### config.mk
export PLATFORM = asap7
export DESIGN_NAME = coin_acceptor
export DESIGN_NICKNAME = d
export VERILOG_FILES = /design/src/rtl/coin_acceptor_pkg.sv /design/src/rtl/coin_timeout_timer.sv /design/src/rtl/coin_acceptor.sv
export SDC_FILE = /design/constraint.sdc
export NUM_CORES = 1
export LEC_CHECK = 0
export ABC_AREA = 1
export BUFFER_PORTS_ARGS = -buffer_cell BUFx3_ASAP7_75t_R
export CAP_MARGIN = 0
export CORE_MARGIN = 0.5
export CORE_UTILIZATION = 58
export CORNER = TC
export CTS_CLUSTER_SIZE = 16
export DETAILED_ROUTE_END_ITERATION = 16
export GPL_ROUTABILITY_DRIVEN = 0
export HOLD_SLACK_MARGIN = 6.0
export MAX_ROUTING_LAYER = M5
export PLACE_DENSITY = 0.87
export SLEW_MARGIN = 25
export SYNTH_ARGS = -nofsm -noshare
export SYNTH_HDL_FRONTEND = slang
export SYNTH_SLANG_ARGS = --single-unit
### constraint.sdc
# times in ps, capacitances in fF
create_clock -name clk -period 420 [get_ports clk]
set_input_delay 21 -clock clk [delete_from_list [all_inputs] [get_ports clk]]
set_output_delay 21 -clock clk [all_outputs]
set_load 0.5 [all_outputs]
### src/rtl/coin_acceptor_pkg.sv
// coin_pkg: coin denominations, credit values and acceptor state encoding.
package coin_pkg;

    localparam int CREDIT_UNIT_CENTS = 5;

    typedef enum logic [1:0] {
        COIN_5C  = 2'b00,
        COIN_10C = 2'b01,
        COIN_25C = 2'b10,
        COIN_50C = 2'b11
    } coin_code_t;

    localparam logic [3:0] COIN_VALUE_5C  = 4'd1;
    localparam logic [3:0] COIN_VALUE_10C = 4'd2;
    localparam logic [3:0] COIN_VALUE_25C = 4'd5;
    localparam logic [3:0] COIN_VALUE_50C = 4'd10;

    typedef enum logic [3:0] {
        S_IDLE    = 4'b0001,
        S_COLLECT = 4'b0010,
        S_VEND    = 4'b0100,
        S_REFUND  = 4'b1000
    } state_t;

    function automatic logic [3:0] coin_value(input logic [1:0] code);
        return code == COIN_5C  ? COIN_VALUE_5C  :
               code == COIN_10C ? COIN_VALUE_10C :
               code == COIN_25C ? COIN_VALUE_25C : COIN_VALUE_50C;
    endfunction

endpackage

### src/rtl/coin_timeout_timer.sv
// coin_timeout_timer: idle counter that flags expiry after TIMEOUT_CYCLES enabled cycles without clear.
module coin_timeout_timer #(
    parameter int TIMEOUT_CYCLES = 1000
) (
    input  logic clk,
    input  logic rst_n,
    input  logic en,
    input  logic clear,
    output logic expire
);

    localparam int W = $clog2(TIMEOUT_CYCLES);

    logic [W-1:0] count;

    assign expire = en && count == W'(TIMEOUT_CYCLES - 1);

    always_ff @(posedge clk or negedge rst_n) begin
        if (!rst_n)
            count <= '0;
        else if (clear)
            count <= '0;
        else if (en && !expire)
            count <= count + W'(1);
    end

endmodule

### src/rtl/coin_acceptor.sv
// coin_acceptor: validates coins, accumulates credit, pays the fare to the turnstile and refunds change.
// Idle refund timer is built only when COIN_ACCEPTOR_TIMEOUT_EN is defined.
module coin_acceptor
    import coin_pkg::*;
#(
    parameter int CREDIT_W       = 8,
    parameter int FARE           = 10,
    parameter int TIMEOUT_CYCLES = 1000
) (
    input  logic                clk,
    input  logic                rst_n,
    input  logic                coin_valid_i,
    input  logic [1:0]          coin_code_i,
    input  logic                cancel_i,
    input  logic                locked_i,
    input  logic                change_ready_i,
    output logic                coin_o,
    output logic                reject_o,
    output logic                change_valid_o,
    output logic [CREDIT_W-1:0] change_o,
    output logic [CREDIT_W-1:0] credit_o
);

    localparam logic [CREDIT_W-1:0] FARE_C = CREDIT_W'(FARE);

    if (FARE < 1 || FARE > 2**CREDIT_W - 1 || TIMEOUT_CYCLES < 2) begin : g_cfg_err
        $error("coin_acceptor: illegal FARE/TIMEOUT_CYCLES configuration");
    end

    state_t              state, state_n;
    logic [CREDIT_W-1:0] credit, credit_n, value;
    logic [CREDIT_W:0]   sum;
    logic                fits, coin_n, reject_n, expire;

    assign value    = CREDIT_W'(coin_value(coin_code_i));
    assign sum      = {1'b0, credit} + {1'b0, value};
    assign fits     = !sum[CREDIT_W];
    assign credit_o = credit;

`ifdef COIN_ACCEPTOR_TIMEOUT_EN
    coin_timeout_timer #(.TIMEOUT_CYCLES(TIMEOUT_CYCLES)) u_timer (
        .clk    (clk),
        .rst_n  (rst_n),
        .en     (state == S_COLLECT),
        .clear  (coin_valid_i || state != S_COLLECT),
        .expire (expire)
    );
`else
    assign expire = 1'b0;
`endif

    always_comb begin
        state_n  = state;
        credit_n = credit;
        coin_n   = 1'b0;
        reject_n = 1'b0;
        case (state)
            S_IDLE: begin
                if (coin_valid_i) begin
                    if (fits) begin
                        credit_n = sum[CREDIT_W-1:0];
                        state_n  = credit_n >= FARE_C ? S_VEND : S_COLLECT;
                    end else
                        reject_n = 1'b1;
                end
            end
            S_COLLECT: begin
                // a coin landing with cancel is credited before the refund amount is taken
                if (coin_valid_i) begin
                    if (fits)
                        credit_n = sum[CREDIT_W-1:0];
                    else
                        reject_n = 1'b1;
                end
                if (cancel_i)
                    state_n = S_REFUND;
                else if (credit_n >= FARE_C)
                    state_n = S_VEND;
                else if (expire && !coin_valid_i)
                    state_n = S_REFUND;
            end
            S_VEND: begin
                reject_n = coin_valid_i;
                if (locked_i) begin
                    coin_n   = 1'b1;
                    credit_n = credit - FARE_C;
                    state_n  = credit_n != '0 ? S_REFUND : S_IDLE;
                end
            end
            S_REFUND: begin
                reject_n = coin_valid_i;
                if (change_ready_i) begin
                    credit_n = '0;
                    state_n  = S_IDLE;
                end
            end
            default: begin
                state_n  = S_IDLE;
                credit_n = '0;
            end
        endcase
    end

    always_ff @(posedge clk or negedge rst_n) begin
        if (!rst_n) begin
            state          <= S_IDLE;
            credit         <= '0;
            coin_o         <= 1'b0;
            reject_o       <= 1'b0;
            change_valid_o <= 1'b0;
            change_o       <= '0;
        end else begin
            state          <= state_n;
            credit         <= credit_n;
            coin_o         <= coin_n;
            reject_o       <= reject_n;
            change_valid_o <= state_n == S_REFUND;
            change_o       <= state_n == S_REFUND ? credit_n : '0;
        end
    end

endmodule

==> reports/qor.csv, run 1 <==
stage;metric;value;unit
synth;yosys.area_share.simple;30.7;%
synth;synth_xor_area_share;2.95;%
clock_tree;h-tree-depth;1;
cells_and_area;syn_to_final_growth;18.4;%
cells_and_area;nets;290;
floorplan;initial_core_util;59.3;%
sta;skew;5.41;ps
power_and_ir_drop;peakVddDrop;0.00277;V
drt;drc;0;
setup_path;worst_setup_path_end_kind;flop;
setup_path;critPathMaxFanout;7;
sta;worst_slew_pin_slew;98.1;ps
drt;routed-wl-m3;246;um
power_and_ir_drop;seqPwrFrac;24.8;%
clock_tree;cts_buffer_depth;2;
synth;synth-adder-area-share;0.750;%
sta;hold_viol;0;
drt;routedWlPerCell;1.42;um
sta;min_period_over_period;93.3;%
synth;synth_seq_cells;22;
sta;setup_ws;28.1;ps
floorplan;die_area;61.6;um^2
floorplan;num_rows;25;
synth;synth_comb_area_leader;simple AND/OR/NAND/NOR gates;
drt;highest_layer;M5;
global_routing;grt_overflow;0;
synth;synth_cells;226;
sta;finalMaxSlewViolations;0;
clock_tree;cts_root_buffer;BUFx2;
drt;wl_m4;32;um
cells_and_area;layout.area.seq;8.34;um^2
drt;first_pass_iters;2;
drt;wl_m2;180;um
place;pre_cts_ws;18.6;ps
power_and_ir_drop;swShare;48.8;%
status;status;complete, no violations;
place;io_buffers;26;
global_routing;grt_max_degree;23;
hold_path;hold_class;primary input to async pin;
global_routing;grt_usage;13.5;%
sta;fmax;2550;MHz
cells_and_area;drive_gt1_share;27.1;%
global_routing;grt_pass1_wl;794;um
synth;async_flop_share;100;%
synth;syn-cell-area;27.2;um^2
setup_path;crit_arrival;420;ps
power_and_ir_drop;power_switching;182;uW
synth;avgSynthCellArea;0.120;um^2
clock_tree;clk_pin_slew;39;ps
power_and_ir_drop;p_per_area;11600;nW/um^2
setup_path;worstPathRequired;448;ps
cells_and_area;final_cell_mix;51 x INVx1, 30 x BUFx3, 22 x DFFASRHQNx1, 22 x TIEHIx1;
cells_and_area;multi_input_area;15.0;um^2
synth;synth_warnings;1;
floorplan;coreArea;45.9;um^2
run;drv_cap;0;
synth;synth_ff_type;DFFASRHQNx1;
power_and_ir_drop;internal_power;191;uW
setup_path;crit_type;flop to flop;
floorplan;die_x;7.85;um
synth;synth.distinct_cells;34;
global_routing;grt_pass1_vias;1861;
drt;detail_route.wirelength;469;um
power_and_ir_drop;pwr-share-clk;9.1;%
setup_path;cp-start-kind;flop;
sta;period_needed;392;ps
cells_and_area;antenna_cells;0;
cells_and_area;fillers;286;
sta;relSlewSlack;69.3;%
clock_tree;clk_latency;49;ps
cells_and_area;final_common_cell;INVx1;
sta;tns;0;ps
sta;setup_viol;0;
clock_tree;cts_buffers;3;
sta;rsz0062_at_grt;false;
drt;vias;1973;
floorplan;die_y;7.85;um
clock_tree;cts_sinks;22;
synth;synth-seq-area-share;30.6;%
power_and_ir_drop;combinationalPowerShare;66.0;%
clock_tree;cts_tree;built;
place;dp_hpwl;396;um
drt;via_per_inst;5.98;
drt;drtIter0Drc;16;
power_and_ir_drop;p_leak;24.0;nW
synth;synth_compound_area_share;20.6;%
drt;ant_nets;0;
floorplan;num_io_pins;27;
per-layer routing:
metal  GRT usage [%]  vias up
M7                 -        -
M6                 -        0
M5              2.21        0
M4             0.981       13
M3              22.9       89
M2              24.0     1089
M1                 -      782
sequential cells by signal, indices dropped and copies added (netlist names):
| signal | flops |
|---|---|
| coin_o | 1 |
| reject_o | 1 |
| change_o | 8 |
| state | 4 |
| credit_o | 8 |
power groups by stage:
stage | combinational [mW] | clock (mW) | sequential (mW)
after CTS | 0.241 | 0.0342 | 0.0924
final | 0.246 | 0.0341 | 0.0925
after floorplan | 0.209 | 0 | 0.0873
after detailed placement | 0.240 | 0 | 0.0941
after global routing | 0.257 | 0.0355 | 0.0936
after global placement | 0.237 | 0 | 0.0936
worst max-delay path, stage by stage (launching register included):
cell and delay, ps:
DFFASRHQNx1 94, INVx2 29, NAND3x1 33, OAI21x1 19, OAI21x1 25, NOR2x1 27, NOR2x1 22, OAI21x1 16
NAND3x1 22, OR2x2 27, OAI21x1 13, BUFx6f 25, NOR3x1 15
stage by stage:
| step | instance area, um^2 | cells | power, mW | utilization (%) | hold slack (ps) |
|---|---|---|---|---|---|
| 6_report | 32.2 | 330 | 0.373 | 70.2 | 9.13 |
| 5_1_grt | 32.2 | 330 | 0.386 | 70.2 | 8.74 |
| 4_1_cts | 32.0 | 328 | 0.368 | 69.7 | 8.94 |
| 3_5_place_dp | 31.2 | 319 | 0.334 | 68.0 | 28.7 |
| 3_3_place_gp | 31.2 | 319 | 0.331 | 68.0 | 28.4 |
| 2_1_floorplan | 28.1 | 247 | 0.297 | - | -5.67 |
Yosys cell counts (2+ instances only):
master       instances  area, um^2
NOR3x1              12        1.92
BUFx6f               5       0.729
OAI22x1              2       0.292
OA211x2              2       0.233
XOR2x2               5       0.802
NOR2x2               2       0.292
AND3x1               9       0.787
INVx2                8       0.467
OAI21x1             14        1.63
INVx4                3       0.262
NAND2x1             18        1.57
NAND3x1              2       0.321
AO21x1              11       0.962
AOI21x1             13        1.52
INVx1               51        2.23
AND2x2               8       0.700
DFFASRHQNx1         22        8.34
OA21x2               3       0.306
NOR2x1              18        1.57
OR3x1                4       0.350
kinds of logic (layout without fill, tap and decap cells):
| logic type | count (synthesis) | after routing |
|---|---|---|
| adders and majority gates | 1 | 1 |
| and+or+nand+nor | 79 | 79 |
| xor gates and xnor gates | 5 | 5 |
| AOI/OAI and AO/OA | 49 | 49 |
| other | 1 | 22 |
| buffers and inverters | 69 | 102 |
| DFF | 22 | 22 |
cell type report:
class,count,share of cell area [%]
inverter,62,9.18
tie,22,2.99
timing repair buffer,36,9.72
multi-input combinational,134,46.5
tap,50,4.52
clock buffer,4,1.22
sequential,22,25.9
timing repair:
| action | 4_1_cts | 5_1_grt |
|---|---|---|
| gates resized for setup | 0 | 0 |
| hold buffers | 5 | 0 |
| setup buffers | 0 | 2 |
| setup endpoints to repair | 0 | 5 |
| endpoints found under the hold margin | 25 | 0 |
path summary, 6_finish.rpt:
path                               from           to  slack (ps)  cells past startpoint
setup / recovery            credit_o[3]  change_o[5]          28                     12
hold / removal                    rst_n     state[2]           9                      3
setup reg to reg            credit_o[3]  change_o[5]          28                     12
hold reg to reg             credit_o[6]  credit_o[6]          94                      3
max in group asynchronous         rst_n     state[0]         359                      3
min in group clk           coin_valid_i     reject_o          11                      3
Note: power is estimated with default switching activity, not from simulation.
==> run 2, diff against run 1 <==
- CTS_BUF_LIST: default -> BUFx8_ASAP7_75t_R BUFx16f_ASAP7_75t_R
==> run 2 against run 1 <==
Compared with the run above:
- worst setup slack gained 7.2 ps
- worst hold slack lost 1.5 ps
- highest routed layer unchanged
- die area is the same
- critical endpoint is now change_o[4]
- total power grew 4.8%
- largest power group unchanged
==> reports/qor.csv, run 2 (same netlist as run 1, synthesis figures left out) <==
stage;metric;value;unit
global_routing;grt_pass1_vias;1845;
power_and_ir_drop;p_per_area;12000;nW/um^2
sta;period_needed;385;ps
global_routing;grt_usage;13.8;%
setup_path;reg2reg_slack;35;ps
clock_tree;cts_resized;0;
setup_path;worst_setup_path_end_kind;flop;
global_routing;grt_overflow;0;
floorplan;initial_core_util;59.3;%
cells_and_area;nets;289;
power_and_ir_drop;p_leak;24.4;nW
cells_and_area;drive_gt1_share;26.9;%
place;dp_hpwl;396;um
sta;finalMaxSlewViolations;0;
hold_path;hold_class;primary input to flop;
setup_path;path_cells;INVx2 > NAND3x1 > OAI21x1 > OAI21x1 > NOR2x1 > NOR2x1 > OAI21x1 > NAND3x1 > OR2x2 > OAI21x1 > BUFx6f > NOR3x1;
drt;routedWlPerCell;1.43;um
global_routing;grt_pass1_wl;802;um
sta;worst_slew_pin_slew;98.0;ps
clock_tree;h-tree-depth;1;
sta;tns;0;ps
setup_path;crit_arrival;410;ps
clock_tree;cts_tree;built;
place;io_buffers;26;
power_and_ir_drop;finalPower;390;uW
sta;rsz0062_at_grt;false;
setup_path;cp_slowest_cell;DFFASRHQNx1;
clock_tree;cts_sinks;22;
setup_path;crit_type;flop to flop;
sta;skew;2.43;ps
power_and_ir_drop;peakVddDrop;0.00280;V
setup_path;worstPathRequired;446;ps
sta;relSlewSlack;69.4;%
floorplan;die_x;7.85;um
clock_tree;clk_pin_slew;16;ps
global_routing;grt_max_degree;23;
sta;min_period_over_period;91.6;%
cells_and_area;stdcell_count;329;
clock_tree;cts_buffer_depth;2;
floorplan;die_area;61.6;um^2
run;drv_cap;0;
cells_and_area;final_core_util;70.7;%
sta;whs;7.68;ps
setup_path;critPathMostFrequentCell;OAI21x1;
sta;fmax;2600;MHz
cells_and_area;syn_to_final_growth;19.3;%
floorplan;die_y;7.85;um
setup_path;cp-start-kind;flop;
cells_and_area;final_common_cell;INVx1;
drt;drc;0;
floorplan;num_io_pins;27;
floorplan;coreArea;45.9;um^2
status;status;complete, no violations;
sta;setup_viol;0;
drt;via_per_inst;5.94;
clock_tree;cts_root_buffer;BUFx8;
setup_path;critPathMaxFanout;7;
cells_and_area;antenna_cells;0;
place;placed_cells;319;
clock_tree;cts_buffers;3;
drt;detail_route.wirelength;472;um
drt;first_pass_iters;2;
drt;drtIter0Drc;30;
drt;ant_nets;0;
drt;vias;1954;
floorplan;num_rows;25;
cells_and_area;final_cell_mix;51 x INVx1, 30 x BUFx3, 22 x DFFASRHQNx1, 22 x TIEHIx1;
sta;hold_viol;0;
setup_path;critical_path.max_stage_delay;88;ps
clock_tree;clk_latency;46;ps
## run 2: final timing paths
kind,from,endpoint,depth (start not counted)
max in group asynchronous,rst_n,state[0],3
worst max-delay path,credit_o[3],change_o[4],12
min in group asynchronous,rst_n,coin_o,3
worst max register to register,credit_o[3],change_o[4],12
worst min-delay path,cancel_i,state[2],4
worst min register to register,credit_o[6],credit_o[6],3
## run 2: worst max-delay path, delay by kind of cell, from the launching register on
family                 cells  cell delay [ps]
AND/OR/NAND/NOR            6              146
flip-flops                 1               88
AO/OA/AOI/OAI              4               73
buffers and inverters      2               53
## run 2: area by class of cell
class / count / area (um^2)
Clock buffer: 4 / 0.700
Tap cell: 50 / 1.46
Timing Repair Buffer: 35 / 3.06
Multi-Input combinational cell: 134 / 15.0
Tie cell: 22 / 0.962
Fill cell: 280 / 13.5
Sequential cell: 22 / 8.34
Inverter: 62 / 2.96
## run 2: repair_timing
item / 4_1_cts / 5_1_grt
setup buffers: 0 / 2
setup endpoints to repair: 0 / 2
endpoints found under the hold margin: 24 / 0
hold buffers: 4 / 0
## run 2: metrics by stage
stage	setup slack, ps	instance area (um^2)
3_5_place_dp	18.6	31.2
3_3_place_gp	21.0	31.2
4_1_cts	16.4	32.2
5_1_grt	22.8	32.5
6_report	35.3	32.5
2_1_floorplan	73.1	28.1
## run 2: per-layer routing
| layer | global-route usage (%) | vias up | routed length (um) |
|---|---|---|---|
| M1 | - | 780 | - |
| M2 | 24.5 | 1077 | 183 |
| M3 | 23.0 | 84 | 246 |
| M4 | 1.19 | 13 | 32 |
| M5 | 2.65 | 0 | 10 |
| M6 | - | 0 | 0 |
| M7 | - | - | 0 |
## run 2: power by group
part           internal (mW)  total (mW)  switching (mW)
sequential            0.0734      0.0932          0.0198
clock                 0.0323      0.0517          0.0194
combinational          0.102       0.246           0.143
total                  0.208       0.390           0.182
==> run 3, diff against run 2 <==
- clock period: 420 -> 410 ps (I/O delays scaled with it)
==> run 3 against run 2 <==
Compared with the run above:
- sequential share of layout area is 0.22 points lower
- fmax is 1.6% higher
- wire length rose by 2.8%
- total power rose by 3.2%
- critical path type unchanged
- largest power group unchanged
==> reports/qor.csv, run 3 (same netlist as run 1, synthesis figures left out) <==
stage;metric;value;unit
status;status;complete, no violations;
setup_path;path_buf_inv;2;
clock_tree;cts_sinks;22;
cells_and_area;nets;292;
sta;relSlewSlack;70.1;%
cells_and_area;syn_to_final_growth;20.3;%
setup_path;path_depth;11;
drt;drc;0;
global_routing;grt_max_degree;23;
setup_path;reg2reg_slack;31;ps
setup_path;crit_type;flop to flop;
sta;tns;0;ps
place;place_area;31.6;um^2
sta;whs;6.94;ps
setup_path;reg2reg_to;change_o[5];
power_and_ir_drop;p_per_area;12300;nW/um^2
setup_path;crit_arrival;418;ps
clock_tree;clk_latency;46;ps
sta;hold_viol;0;
setup_path;cp_slowest_cell;DFFASRHQNx1;
setup_path;cp-start-kind;flop;
floorplan;num_io_pins;27;
drt;via_per_inst;6.11;
setup_path;path_cells;INVx2 > NAND3x1 > OAI21x1 > OAI21x1 > NOR3x1 > BUFx3 > AO21x1 > NAND2x1 > AOI21x1 > NAND3x2 > NOR3x1;
sta;skew;2.49;ps
floorplan;die_y;7.85;um
setup_path;worstPathRequired;449;ps
floorplan;num_rows;25;
sta;setup_viol;0;
setup_path;critPathLaunch;credit_o[3];
setup_path;worstReg2RegStart;credit_o[3];
place;dp_hpwl;392;um
global_routing;grt_pass1_vias;1816;
sta;setup_ws;31.3;ps
power_and_ir_drop;finalPower;403;uW
clock_tree;cts_buffers;3;
cells_and_area;final_common_cell;INVx1;
clock_tree;h-tree-depth;1;
sta;finalMaxSlewViolations;0;
power_and_ir_drop;peakVddDrop;0.00359;V
setup_path;critical_path.max_stage_delay;88;ps
drt;first_pass_iters;3;
floorplan;coreArea;45.9;um^2
cells_and_area;final_cell_mix;51 x INVx1, 34 x BUFx3, 22 x DFFASRHQNx1, 22 x TIEHIx1;
setup_path;critPathMaxFanout;9;
global_routing;grt_overflow;0;
setup_path;crit_path_end;change_o[5];
drt;vias;2027;
sta;rsz0062_at_grt;false;
floorplan;initial_core_util;59.3;%
clock_tree;clk_pin_slew;17;ps
sta;min_period_over_period;92.4;%
setup_path;reg2regPathDepth;11;
clock_tree;cts_buffer_depth;2;
cells_and_area;antenna_cells;0;
floorplan;die_area;61.6;um^2
cells_and_area;stdcell_area;32.7;um^2
drt;routedWlPerCell;1.46;um
clock_tree;cts_root_buffer;BUFx8;
floorplan;die_x;7.85;um
sta;worst_slew_pin_slew;95.8;ps
drt;drtIter0Drc;29;
run;drv_cap;0;
cells_and_area;drive_gt1_share;27.7;%
place;io_buffers;26;
power_and_ir_drop;p_leak;25.1;nW
global_routing;grt_pass1_wl;808;um
setup_path;cpLargestDelayFamily;simple AND/OR/NAND/NOR gates;
clock_tree;cts_tree;built;
global_routing;grt_usage;13.9;%
drt;ant_nets;0;
sta;period_needed;379;ps
sta;fmax;2640;MHz
hold_path;hold_class;primary input to flop;
drt;detail_route.wirelength;485;um
place;pre_cts_ws;16.7;ps
setup_path;worst_setup_path_end_kind;flop;
[run 3: worst min path at each step]
stage | start | endpoint | slack [ps] | depth (start not counted)
3_3_place_gp | rst_n | coin_o | 28 | 1
4_1_cts | locked_i | coin_o | 6 | 2
3_5_place_dp | rst_n | coin_o | 28 | 1
6_report | locked_i | coin_o | 7 | 2
5_1_grt | locked_i | coin_o | 7 | 2
2_1_floorplan | rst_n | state[0] | -6 | 0
[run 3: final cells by class]
type | count | area (um^2)
clock buffer | 4 | 0.700
fill | 265 | 13.2
inverter | 62 | 2.96
multi-input combinational | 134 | 15.0
sequential | 22 | 8.34
tap | 50 | 1.46
tie | 22 | 0.962
timing repair buffer | 38 | 3.34
[run 3: what timing repair did]
action,4_1_cts,5_1_grt
hold buffers,3,0
resized for setup,0,0
endpoints found under the setup margin,0,5
endpoints found under the hold margin,23,0
setup buffers,0,2
[run 3: through the flow]
step | utilization [%] | instances
CTS | 70.8 | 330
detailed placement | 68.8 | 323
finish | 71.3 | 332
global placement | 68.8 | 323
floorplan | - | 247
global route | 71.3 | 332
[run 3: worst reg2reg max path: stages, from the launching register on]
cell and delay [ps]:
DFFASRHQNx1 88, INVx2 29, NAND3x1 26, OAI21x1 16
OAI21x1 25, NOR3x1 27, BUFx3 27, AO21x1 26
NAND2x1 17, AOI21x1 21, NAND3x2 47, NOR3x1 23
[run 3: report_power, final]
part           internal [mW]  total [mW]  leakage (nW)  switching [mW]
registers             0.0752      0.0947          3.29          0.0195
clock network         0.0331      0.0528         0.955          0.0197
logic                  0.107       0.255          20.9           0.149
[run 3: per-layer routing]
layer | global-route usage (%) | wire length [um]
M5 | 2.35 | 11
M4 | 1.05 | 37
M6 | - | 0
M2 | 25.3 | 185
M7 | - | 0
M3 | 22.9 | 249
